[src/rtl/candidate_gen_pkg.sv]
// Shared constants and state encoding for the decimal candidate generator.
// Optional feature macro used by the top level: CANDGEN_COUNT_EN (candidate index counter).
package candgen_pkg;

   localparam logic [7:0] ASCII_ZERO = 8'h30;
   localparam logic [3:0] BCD_MAX    = 4'd9;

   typedef logic [1:0] state_t;

   localparam state_t IDLE = 2'd0;
   localparam state_t RUN  = 2'd1;
   localparam state_t DONE = 2'd2;

   // A BCD digit maps onto '0'..'9' by replacing the low nibble of ASCII '0'.
   function automatic logic [7:0] bcd_to_ascii(input logic [3:0] bcd);
      logic [7:0] zero;
      zero = ASCII_ZERO;
      return {zero[7:4], bcd};
   endfunction

endpackage

[src/rtl/candidate_gen_if.sv]
// Candidate stream from the generator to the hash/compare core (valid/ready handshake).
interface candidate_gen_if #(
   parameter int NUM_DIGITS = 6
);

   logic [8*NUM_DIGITS-1:0] cand_data;
   logic                    cand_valid;
   logic                    cand_ready;

   modport master (
      output cand_data,
      output cand_valid,
      input  cand_ready
   );

   modport slave (
      input  cand_data,
      input  cand_valid,
      output cand_ready
   );

endinterface

[src/rtl/candidate_gen_digit_cell.sv]
// One decimal digit of the candidate: a BCD register that counts 0..9 when enabled,
// wraps to 0 and raises a combinational carry when it is at 9 while enabled.
module candgen_digit_cell
   import candgen_pkg::*;
(
   input  logic       clk,
   input  logic       rst,
   input  logic       clear,
   input  logic       en,
   output logic [7:0] ascii,
   output logic       carry
);

   logic [3:0] bcd_q;
   logic [3:0] bcd_d;

   always_comb begin
      bcd_d = bcd_q;
      if (clear) begin
         bcd_d = 4'd0;
      end else if (en) begin
         // Anything at or above 9 wraps, so an illegal code can never persist.
         bcd_d = (bcd_q >= BCD_MAX) ? 4'd0 : bcd_q + 4'd1;
      end
   end

   always_ff @(posedge clk) begin
      if (rst) begin
         bcd_q <= 4'd0;
      end else begin
         bcd_q <= bcd_d;
      end
   end

   assign carry = en && (bcd_q == BCD_MAX);
   assign ascii = bcd_to_ascii(bcd_q);

endmodule

[src/rtl/candidate_gen.sv]
// Enumerates all NUM_DIGITS-long decimal strings in ASCII, one per accepted handshake.
// Define CANDGEN_COUNT_EN to add the cand_index counter port (COUNT_W bits).
module candidate_gen
   import candgen_pkg::*;
#(
   parameter int NUM_DIGITS = 6
`ifdef CANDGEN_COUNT_EN
   ,
   parameter int COUNT_W    = 32
`endif
) (
   input  logic                clk,
   input  logic                rst,
   input  logic                start,
   input  logic                abort,
   candidate_gen_if.master     cand_if,
   output logic                busy,
   output logic                done
`ifdef CANDGEN_COUNT_EN
   ,
   output logic [COUNT_W-1:0]  cand_index
`endif
);

   state_t state_q;
   state_t state_d;

   logic [NUM_DIGITS-1:0]   digit_en;
   logic [NUM_DIGITS-1:0]   digit_carry;
   logic [8*NUM_DIGITS-1:0] digit_ascii;

   logic handshake;
   logic clear_digits;
   logic space_wrap;

   assign handshake    = cand_if.cand_valid && cand_if.cand_ready;
   // Carry out of the top digit means the all-'9' candidate was just accepted.
   assign space_wrap   = digit_carry[NUM_DIGITS-1];
   // Start is only honoured outside RUN, and abort in the same cycle suppresses it.
   assign clear_digits = (state_q != RUN) && start && !abort;

   generate
      for (genvar gi = 0; gi < NUM_DIGITS; gi++) begin : g_digit
         if (gi == 0) begin : g_lsd
            assign digit_en[gi] = handshake;
         end else begin : g_upper
            assign digit_en[gi] = digit_carry[gi-1];
         end

         candgen_digit_cell u_cell (
            .clk   (clk),
            .rst   (rst),
            .clear (clear_digits),
            .en    (digit_en[gi]),
            .ascii (digit_ascii[8*gi +: 8]),
            .carry (digit_carry[gi])
         );
      end
   endgenerate

   always_comb begin
      state_d = state_q;
      case (state_q)
         IDLE: begin
            if (start && !abort) begin
               state_d = RUN;
            end
         end
         RUN: begin
            // A handshake in the abort cycle still advances the digits, but abort wins the state.
            if (abort) begin
               state_d = IDLE;
            end else if (space_wrap) begin
               state_d = DONE;
            end
         end
         DONE: begin
            if (abort) begin
               state_d = IDLE;
            end else if (start) begin
               state_d = RUN;
            end
         end
         default: begin
            state_d = IDLE;
         end
      endcase
   end

   always_ff @(posedge clk) begin
      if (rst) begin
         state_q <= IDLE;
      end else begin
         state_q <= state_d;
      end
   end

   assign cand_if.cand_data  = digit_ascii;
   assign cand_if.cand_valid = (state_q == RUN);
   assign busy               = (state_q == RUN);
   assign done               = (state_q == DONE);

`ifdef CANDGEN_COUNT_EN
   logic [COUNT_W-1:0] cand_index_q;
   logic [COUNT_W-1:0] cand_index_d;

   always_comb begin
      cand_index_d = cand_index_q;
      if (clear_digits) begin
         cand_index_d = '0;
      end else if (handshake) begin
         cand_index_d = cand_index_q + COUNT_W'(1);
      end
   end

   always_ff @(posedge clk) begin
      if (rst) begin
         cand_index_q <= '0;
      end else begin
         cand_index_q <= cand_index_d;
      end
   end

   assign cand_index = cand_index_q;
`endif

endmodule

[src/flat_wrapper.sv]
// flat-port wrapper written by rule: the top's interface ports become plain ports
module candidate_gen_flat import candgen_pkg::*;
#(
   parameter int NUM_DIGITS = 6

)
  (clk, rst, start, abort, busy, done, cand_if_cand_data, cand_if_cand_valid, cand_if_cand_ready);
  candidate_gen_if #(.NUM_DIGITS(NUM_DIGITS)) cand_if_i ();
  input  logic clk;
  input  logic rst;
  input  logic start;
  input  logic abort;
  output logic busy;
  output logic done;
  output wire logic [$bits(cand_if_i.cand_data)-1:0] cand_if_cand_data;
  output wire logic [$bits(cand_if_i.cand_valid)-1:0] cand_if_cand_valid;
  input wire logic [$bits(cand_if_i.cand_ready)-1:0] cand_if_cand_ready;
  assign cand_if_cand_data = cand_if_i.cand_data;
  assign cand_if_cand_valid = cand_if_i.cand_valid;
  assign cand_if_i.cand_ready = cand_if_cand_ready;
  candidate_gen #(.NUM_DIGITS(NUM_DIGITS)) u_core (.clk(clk), .rst(rst), .start(start), .abort(abort), .cand_if(cand_if_i), .busy(busy), .done(done));
endmodule
[config.mk]
export PLATFORM = ihp-sg13g2
export DESIGN_NAME = candidate_gen_flat
export DESIGN_NICKNAME = d
export VERILOG_FILES = /design/src/rtl/candidate_gen_pkg.sv /design/src/rtl/candidate_gen_if.sv /design/src/rtl/candidate_gen_digit_cell.sv /design/src/rtl/candidate_gen.sv /design/src/flat_wrapper.sv
export SDC_FILE = /design/constraint.sdc
export NUM_CORES = 1
export LEC_CHECK = 0
export BUFFER_PORTS_ARGS = -buffer_cell sg13g2_buf_4
export CAP_MARGIN = 20
export CORE_MARGIN = 22
export CORE_UTILIZATION = 47
export DETAILED_ROUTE_END_ITERATION = 12
export PLACE_DENSITY = 0.82
export SYNTH_ARGS = -nofsm -noshare
export SYNTH_HDL_FRONTEND = slang
export SYNTH_SLANG_ARGS = --single-unit
[constraint.sdc]
create_clock -name clk -period 1.3 [get_ports clk]
set_clock_uncertainty 0.05 [all_clocks]
set_input_delay 0.13 -clock clk [delete_from_list [all_inputs] [get_ports clk]]
set_output_delay 0.13 -clock clk [all_outputs]
set_load 0.05 [all_outputs]
==> results of run 1 <==
## critical path, delay by kind of cell (launching register included)
kind,cells,cell delay (ns)
simple gates,4,0.57
compound gates,1,0.07
buf+inv,2,0.29
flops,1,0.20
## cell type report
type | instances | area, µm²
clock buffer | 6 | 79.8
timing repair buffer | 62 | 699
sequential | 26 | 1290
inverter | 15 | 81.6
fill | 341 | 2090
multi-input combinational | 139 | 1370
tie | 50 | 363
clock inverter | 2 | 10.9
## report_power, final
group	internal [mW]	switching [mW]
Clock	0.156	0.184
Combinational	0.0170	0.105
Sequential	1.08	0.00140
## sequential cells by signal, summed over array words and instances, names as in the netlist
signal                       cells
u_core.state_q                   2
u_core.g_digit.u_cell.bcd_q     24
## per-layer routing
| layer | share of wire | wire length [µm] | up-vias | GRT usage |
|---|---|---|---|---|
| Metal2 | 0.59 | 3640 | 690 | 0.150 |
| Metal1 | - | - | 854 | - |
| Metal5 | 0 | 0 | - | 0 |
| Metal3 | 0.39 | 2430 | 22 | 0.0780 |
| Metal4 | 0.016 | 98 | 0 | 0 |
## Yosys cell counts (3+ instances only)
cell,count,area (µm²)
nand4_1,4,43.5
nor2b_1,7,63.5
mux2_1,4,72.6
o21ai_1,17,154
nand2_1,15,109
a21oi_1,23,209
or4_1,8,116
a22oi_1,5,54.2
nand3_1,4,36.3
buf_1,30,218
a21o_1,3,38.1
and2_1,3,27.2
nor3_1,7,63.5
or2_1,4,36.3
nand2b_1,8,72.6
nor4_1,3,32.7
inv_1,15,81.6
nor2_1,16,116
dfrbpq_1,26,1270
## repair_timing
item,in CTS,in global routing
pin swaps,0,6
resized for setup,0,5
hold buffers,0,0
endpoints found under the setup margin,2,15
setup buffers,1,8
## kinds of logic (layout without fill, tap and decap cells)
kind of cell	count (synthesis)	in the layout	share of synthesized area
and+or+nand+nor	87	87	0.281
AOI/OAI and AO/OA	48	48	0.153
buffers and inverters	47	85	0.110
DFF	26	26	0.427
muxes	4	4	0.0243
other	2	50	0.00487
## path summary, 6_finish.rpt
path | endpoint | slack, ns | cells after the start
setup / recovery | u_core.g_digit[2].u_cell.bcd_q[0] | -0.002 | 7
hold / removal | u_core.state_q[0] | 0.06 | 3
setup reg to reg | u_core.g_digit[2].u_cell.bcd_q[0] | -0.002 | 7
hold reg to reg | u_core.g_digit[1].u_cell.bcd_q[3] | 0.30 | 2
==> results.json, run 1 <==
{
  "ir_drop_mv": 3.44,
  "max_freq_mhz": 768,
  "placed_cells": 283,
  "violations": "negative setup slack",
  "coreArea_mm2": 0.00599,
  "die_area_mm2": 0.0153,
  "grt_start_max_net_pins": 9,
  "period_share": 1.00,
  "gp_congestion": 0.515,
  "static-leakage-power_nw": 144,
  "critical_path.cell_chain": "nand3_1 > nor4_2 > buf_2 > nand3_1 > buf_4 > nand2b_1 > a21oi_2",
  "dominantRegCellSynth": "dfrbpq_1",
  "final_cell_mix": "buf_4 (39), tiehi (38), buf_1 (28), a21oi_1 (22)",
  "outcome": "complete, but fails checks",
  "final_common_cell": "buf_4",
  "final-setup-viol-count": 1,
  "layout.nets": 304,
  "rsz0062_at_grt": "yes",
  "total_power_mw": 1.54,
  "portBuffers": 31,
  "cts_sinks": 26,
  "cts_tree": "built",
  "synth_seq_area_share": 0.427,
  "cts.clk_slew.worst_paths_ns": 0.05,
  "dpl_cell_area_mm2": 0.00371,
  "synth_cell_types": 27,
  "clk_latency_ns": 0.20,
  "cap_violations": 0,
  "num_antenna_cells": 0,
  "hold_path_class": "primary input to flip-flop",
  "design_area_mm2": 0.00389,
  "cp-start-kind": "flip-flop",
  "min_period_ns": 1.30,
  "die_h_um": 124,
  "relSlewSlack": 0.889,
  "drt_wl_total_mm": 6.17,
  "power.density_mw_per_mm2": 397,
  "crit_start": "u_core.g_digit[0].u_cell.bcd_q[3]",
  "syn_area_mm2": 0.00298,
  "crit_slowest_cell": "nor4_2",
  "cts_buffers": 5,
  "dp.final_hpwl_mm": 4.85,
  "grt_pass1_wl_mm": 9.62,
  "hold_violations": 0,
  "cts-root-buf": "buf_4",
  "synthCells": 214,
  "grt_pass1_vias": 1532,
  "setup-tns-final_ns": -0.00248,
  "grtUsageTotal": 0.0547,
  "min_from": "start",
  "tightest_slew_ns": 0.278,
  "die_x_um": 124,
  "cts_buffer_depth": 2,
  "worst_setup_path_end_kind": "flip-flop",
  "fp-row-count": 20,
  "detail-route-antenna-nets": 0,
  "holdWs_ns": 0.0615,
  "slew_viol_final": 0,
  "drc_errors": 0,
  "routedWlPerCell_um": 20.6,
  "cp_max_fo": 6,
  "tapCellCount": 0,
  "drive_above_1_share": 0.177,
  "cp_slowest_stage_delay_ns": 0.25,
  "required_ns": 1.32,
  "first_iter_violations": 94,
  "yosysWarnings": 1,
  "fanout_violations": 0,
  "crit_arrival_ns": 1.33,
  "fin_cells": 300,
  "initial_utilization": 0.498,
  "area_growth_syn_to_layout_pct": 30.6,
  "vias": 1566,
  "htreeDepth": 2,
  "io_pins": 56,
  "crit_type": "flip-flop to flip-flop",
  "postSynthAreaPerCell_um2": 13.9,
  "crit-reg2reg-launch": "u_core.g_digit[0].u_cell.bcd_q[3]",
  "antenna_found_initial": 0,
  "crit_path_frequent_cell": "nand3_1",
  "via_per_inst": 5.22,
  "overflow": 0,
  "firstDrtPassIters": 4,
  "pre_cts_ws_ns": -0.0167,
  "layout_setup_ws_ns": -0.00248,
  "synth_seq_cells": 26,
  "utilization": 0.650
}
Note: power is estimated with default switching activity, not from simulation.
==> inputs of run 2 (changes only) <==
BUFFER_PORTS_ARGS = default   (was -buffer_cell sg13g2_buf_4)
CORE_UTILIZATION = 58   (was 47)
CTS_BUF_LIST = sg13g2_buf_2 sg13g2_buf_4 sg13g2_buf_8   (was default)
DONT_BUFFER_PORTS = 1   (was default)
MAX_ROUTING_LAYER = Metal4   (was default)
PLACE_DENSITY = 0.84   (was 0.82)
==> run 2 against run 1 <==
The flow now finishes without violations. Power down 0.61%. Clock-buffer cell count unchanged. Cell count down 5.3%. Sequential share of layout area up 3.0 points. Global-route usage up 3.2 points. First-iteration DRC count down 39%. Worst hold slack worse by 0.047 ns. Core utilization up 8.4 points. Critical path type unchanged. Critical endpoint is now u_core.g_digit[2].u_cell.bcd_q[3]. Largest power group unchanged.
==> results.json, run 2 (synthesis results as in run 1) <==
{
  "worst_setup_path_end_kind": "flip-flop",
  "tapCellCount": 0,
  "reg2reg_depth": 7,
  "vias": 1492,
  "drt_wl_total_mm": 5.90,
  "cts.clk_slew.worst_paths_ns": 0.05,
  "drive_above_1_share": 0.102,
  "htreeDepth": 2,
  "max_freq_mhz": 802,
  "cts_sinks": 26,
  "cap_violations": 0,
  "grt_start_max_net_pins": 9,
  "overflow": 0,
  "outcome": "completed",
  "min_from": "rst",
  "antenna_found_initial": 0,
  "final_common_cell": "buf_1",
  "regMostFlops": "u_core.g_digit.u_cell.bcd_q",
  "io_pins": 56,
  "final_cell_mix": "buf_1 (39), tiehi (38), a21oi_1 (21)",
  "hold_violations": 0,
  "firstDrtPassIters": 4,
  "ir_drop_mv": 3.70,
  "coreArea_mm2": 0.00487,
  "clk_latency_ns": 0.20,
  "initial_utilization": 0.613,
  "gp_congestion": 0.635,
  "cp-start-kind": "flip-flop",
  "grt_use_metal4": 0,
  "tightest_slew_ns": 0.347,
  "largest_reg_flops": 24,
  "grtUsagemetal3": 0.0925,
  "drc_errors": 0,
  "pre_cts_ws_ns": -0.00164,
  "dp.final_hpwl_mm": 4.70,
  "setup-tns-final_ns": 0,
  "r2r_end": "u_core.g_digit[2].u_cell.bcd_q[3]",
  "layout.nets": 288,
  "crit-reg2reg-launch": "u_core.g_digit[0].u_cell.bcd_q[3]",
  "area_growth_syn_to_layout_pct": 19.8,
  "cts-root-buf": "buf_4",
  "cp_max_fo": 6,
  "detail-route-antenna-nets": 0,
  "cts_tree": "built",
  "grt_pass1_vias": 1486,
  "via_per_inst": 5.25,
  "static-leakage-power_nw": 92.0,
  "die_h_um": 116,
  "slew_viol_final": 0,
  "routedWlPerCell_um": 20.8,
  "fp-row-count": 18,
  "die_area_mm2": 0.0134,
  "layout_setup_ws_ns": 0.0525,
  "r2r_slack_ns": 0.05,
  "portBuffers": 0,
  "fin_cells": 284,
  "num_antenna_cells": 0,
  "total_power_mw": 1.54,
  "first_iter_violations": 57,
  "placed_cells": 266,
  "required_ns": 1.33,
  "grt.metal2_usage": 0.165,
  "reg.largest.list": "u_core.g_digit.u_cell.bcd_q x24, u_core.state_q x2",
  "period_share": 0.960,
  "grt_pass1_wl_mm": 9.41,
  "grt-busiest-layer": "Metal2",
  "hold_path_class": "primary input to flip-flop",
  "utilization": 0.734,
  "die_x_um": 116,
  "cts_buffer_depth": 2,
  "hold_end": "u_core.state_q[1]",
  "min_period_ns": 1.25,
  "relSlewSlack": 0.861,
  "hold_depth": 2,
  "fanout_violations": 0,
  "cts_buffers": 5,
  "rsz0062_at_grt": "yes",
  "power.density_mw_per_mm2": 430,
  "crit_type": "flip-flop to flip-flop",
  "crit_arrival_ns": 1.28,
  "final-setup-viol-count": 0,
  "grtUsageTotal": 0.0864
}
[run 2: worst max path at each step]
stage,cells after the start,start,to,slack [ns]
2_1_floorplan,6,u_core.g_digit[0].u_cell.bcd_q[0],u_core.g_digit[5].u_cell.bcd_q[1],-0.006
3_3_place_gp,6,u_core.g_digit[0].u_cell.bcd_q[1],u_core.g_digit[5].u_cell.bcd_q[1],0.04
3_5_place_dp,6,u_core.g_digit[0].u_cell.bcd_q[0],u_core.g_digit[2].u_cell.bcd_q[3],-0.002
4_1_cts,7,u_core.g_digit[0].u_cell.bcd_q[0],u_core.g_digit[2].u_cell.bcd_q[3],0.02
5_1_grt,7,u_core.g_digit[0].u_cell.bcd_q[2],u_core.g_digit[3].u_cell.bcd_q[3],-0.05
6_report,7,u_core.g_digit[0].u_cell.bcd_q[3],u_core.g_digit[2].u_cell.bcd_q[3],0.05
[run 2: worst max-delay path, stage by stage, from the launching register on]
cell and delay (ns):
dfrbpq_2 0.19, nand3_1 0.13, nor4_2 0.12, buf_2 0.14, buf_2 0.10, nand3_1 0.18, o21ai_1 0.15, a21oi_1 0.08
[run 2: cell type report]
cell class	count	area [µm²]
Multi-Input combinational cell	139	1390
Fill cell	250	1290
Sequential cell	26	1290
Tie cell	50	363
Timing Repair Buffer	46	354
Clock buffer	6	81.6
Inverter	15	81.6
Clock inverter	2	10.9
[run 2: repair_timing]
item,CTS,global route
resized for setup,0,9
setup buffers,2,7
endpoints found under the hold margin,1,0
cloned,0,0
setup endpoints to repair,4,18
hold buffers,1,0
pin swaps,2,15
[run 2: routing by layer]
layer,vias up,wire (µm)
Metal1,817,-
Metal2,654,3350
Metal3,21,2490
Metal4,0,61
Metal5,-,0
[run 2: power breakdown]
group | total (mW) | internal, mW | switching (mW)
clock | 0.337 | 0.162 | 0.175
combinational | 0.116 | 0.0109 | 0.105
sequential | 1.08 | 1.08 | 0.00119
total | 1.54 | 1.25 | 0.281
[run 2: per-stage QoR]
step / hold WS (ns) / instance area [µm²]
global placement: 0.194 / 3360
finish: 0.0147 / 3570
detailed placement: 0.214 / 3360
CTS: 0.00863 / 3490
floorplan: 0.185 / 3350
global route: 0.0109 / 3570
==> inputs of run 3 (changes only) <==
GPL_TIMING_DRIVEN = 0   (was default)
==> run 3 against run 2 <==
The run now ends with negative setup slack unresolved. Clock-buffer cell count unchanged. Via count rose by 5.0%. Sequential share of layout area decreased by 1.7 points. Global-route usage rose by 0.42 points. Non-clock buffer count grew 11. Flip-flop and latch count stayed put. Worst setup slack got worse by 0.19 ns. Combinational power increased by 18%. Clock power up 2%. Largest cell class unchanged.
==> results.json, run 3 (synthesis results as in run 1) <==
{
  "hold_path_class": "primary input to flip-flop",
  "die_x_um": 116,
  "detail-route-antenna-nets": 0,
  "holdWs_ns": 0.0747,
  "gp_congestion": 0.629,
  "final_common_cell": "buf_1",
  "cp_max_fo": 7,
  "dpl_cell_area_mm2": 0.00336,
  "htreeDepth": 2,
  "tapCellCount": 0,
  "layout_setup_ws_ns": -0.133,
  "cap_violations": 0,
  "grt_pass1_vias": 1416,
  "drt_wl_total_mm": 6.53,
  "fp-row-count": 18,
  "area_growth_syn_to_layout_pct": 26.3,
  "cts_buffer_depth": 2,
  "initial_utilization": 0.613,
  "total_power_mw": 1.57,
  "via_per_inst": 5.31,
  "cts_sinks": 26,
  "cts.clk_slew.worst_paths_ns": 0.05,
  "hold_violations": 0,
  "cp-start-kind": "flip-flop",
  "drc_errors": 0,
  "drive_above_1_share": 0.142,
  "hold_depth": 3,
  "tightest_slew_ns": 0.495,
  "num_antenna_cells": 0,
  "overflow": 0,
  "firstDrtPassIters": 4,
  "pre_cts_ws_ns": -0.314,
  "portBuffers": 0,
  "required_ns": 1.33,
  "fanout_violations": 0,
  "die_h_um": 116,
  "vias": 1566,
  "final-setup-viol-count": 18,
  "clk_latency_ns": 0.20,
  "rsz0062_at_grt": "yes",
  "static-leakage-power_nw": 84.3,
  "fill_cells": 228,
  "placed_cells": 264,
  "worst_setup_path_end_kind": "flip-flop",
  "largest_reg_flops": 24,
  "cts_buffers": 5,
  "coreArea_mm2": 0.00487,
  "final_cell_mix": "buf_1 (43), tiehi (38), a21oi_1 (20), o21ai_1 (17)",
  "routedWlPerCell_um": 22.1,
  "ir_drop_mv": 3.36,
  "reg2reg_depth": 7,
  "first_iter_violations": 54,
  "reg.largest.list": "u_core.g_digit.u_cell.bcd_q x24, u_core.state_q x2",
  "violations": "negative setup slack",
  "power.density_mw_per_mm2": 416,
  "regMostFlops": "u_core.g_digit.u_cell.bcd_q",
  "crit_type": "flip-flop to flip-flop",
  "min_period_ns": 1.43,
  "io_pins": 56,
  "grt_pass1_wl_mm": 9.66,
  "period_share": 1.10,
  "slew_viol_final": 0,
  "max_freq_mhz": 698,
  "grt_start_max_net_pins": 10,
  "dp.final_hpwl_mm": 4.66,
  "cts-root-buf": "buf_4",
  "relSlewSlack": 0.802,
  "cts_tree": "built",
  "outcome": "complete, but fails checks",
  "layout.nets": 299,
  "design_area_mm2": 0.00376,
  "antenna_found_initial": 0,
  "crit_arrival_ns": 1.46,
  "fin_cells": 295,
  "grtUsageTotal": 0.0906,
  "die_area_mm2": 0.0134
}
-- run 3: changes by cell type in the layout (fill, tap and decap cells not counted), moves of 3 or more --
cell           delta
buf_1             +4
nand2_2           +3
nand2_1           -3
buf_4             +3
dlygate4sd3_1     +3
-- run 3: worst max-delay path, stage by stage, from the launching register on --
cell and delay [ns]:
dfrbpq_2 0.30, nand3_1 0.20, nor4_2 0.12, buf_2 0.14, nand4_1 0.13, buf_4 0.13, or4_1 0.16, a21oi_1 0.08
-- run 3: what timing repair did --
item | CTS | global route
gates resized for setup | 6 | 17
setup buffers | 13 | 6
hold buffers | 4 | 0
hold endpoints to repair | 2 | 0
pin swaps | 21 | 16
setup endpoints to repair | 19 | 24
-- run 3: metal layers --
layer / track usage / routed length, µm
Metal2: 0.181 / 3780
Metal3: 0.0906 / 2570
Metal4: 0 / 173
Metal5: - / 0
-- run 3: final cells by class --
class / instances / area [µm²] / area share
sequential: 26 / 1290 / 0.344
timing repair buffer: 25 / 250 / 0.0665
multi-input combinational: 139 / 1420 / 0.377
clock inverter: 2 / 10.9 / 0.00289
tie: 50 / 363 / 0.0964
inverter: 15 / 83.5 / 0.0222
buffer: 32 / 263 / 0.0699
clock buffer: 6 / 81.6 / 0.0217
-- run 3: report_power, final --
part           internal, mW  switching (mW)
logic                0.0274           0.110
clock network         0.162           0.181
registers              1.08         0.00392
-- run 3: final timing paths --
kind	slack [ns]	from	to
setup / recovery	-0.13	u_core.g_digit[0].u_cell.bcd_q[0]	u_core.g_digit[5].u_cell.bcd_q[1]
hold / removal	0.07	start	u_core.state_q[1]
setup reg to reg	-0.13	u_core.g_digit[0].u_cell.bcd_q[0]	u_core.g_digit[5].u_cell.bcd_q[1]
hold reg to reg	0.35	u_core.g_digit[2].u_cell.bcd_q[2]	u_core.g_digit[2].u_cell.bcd_q[2]
-- run 3: metrics by stage --
stage | util | setup TNS, ns
after floorplan | - | -0.0104
after detailed placement | 0.691 | -4.15
final | 0.774 | -1.38
after global routing | 0.774 | -3.41
after global placement | 0.688 | -2.87
after CTS | 0.748 | -1.50
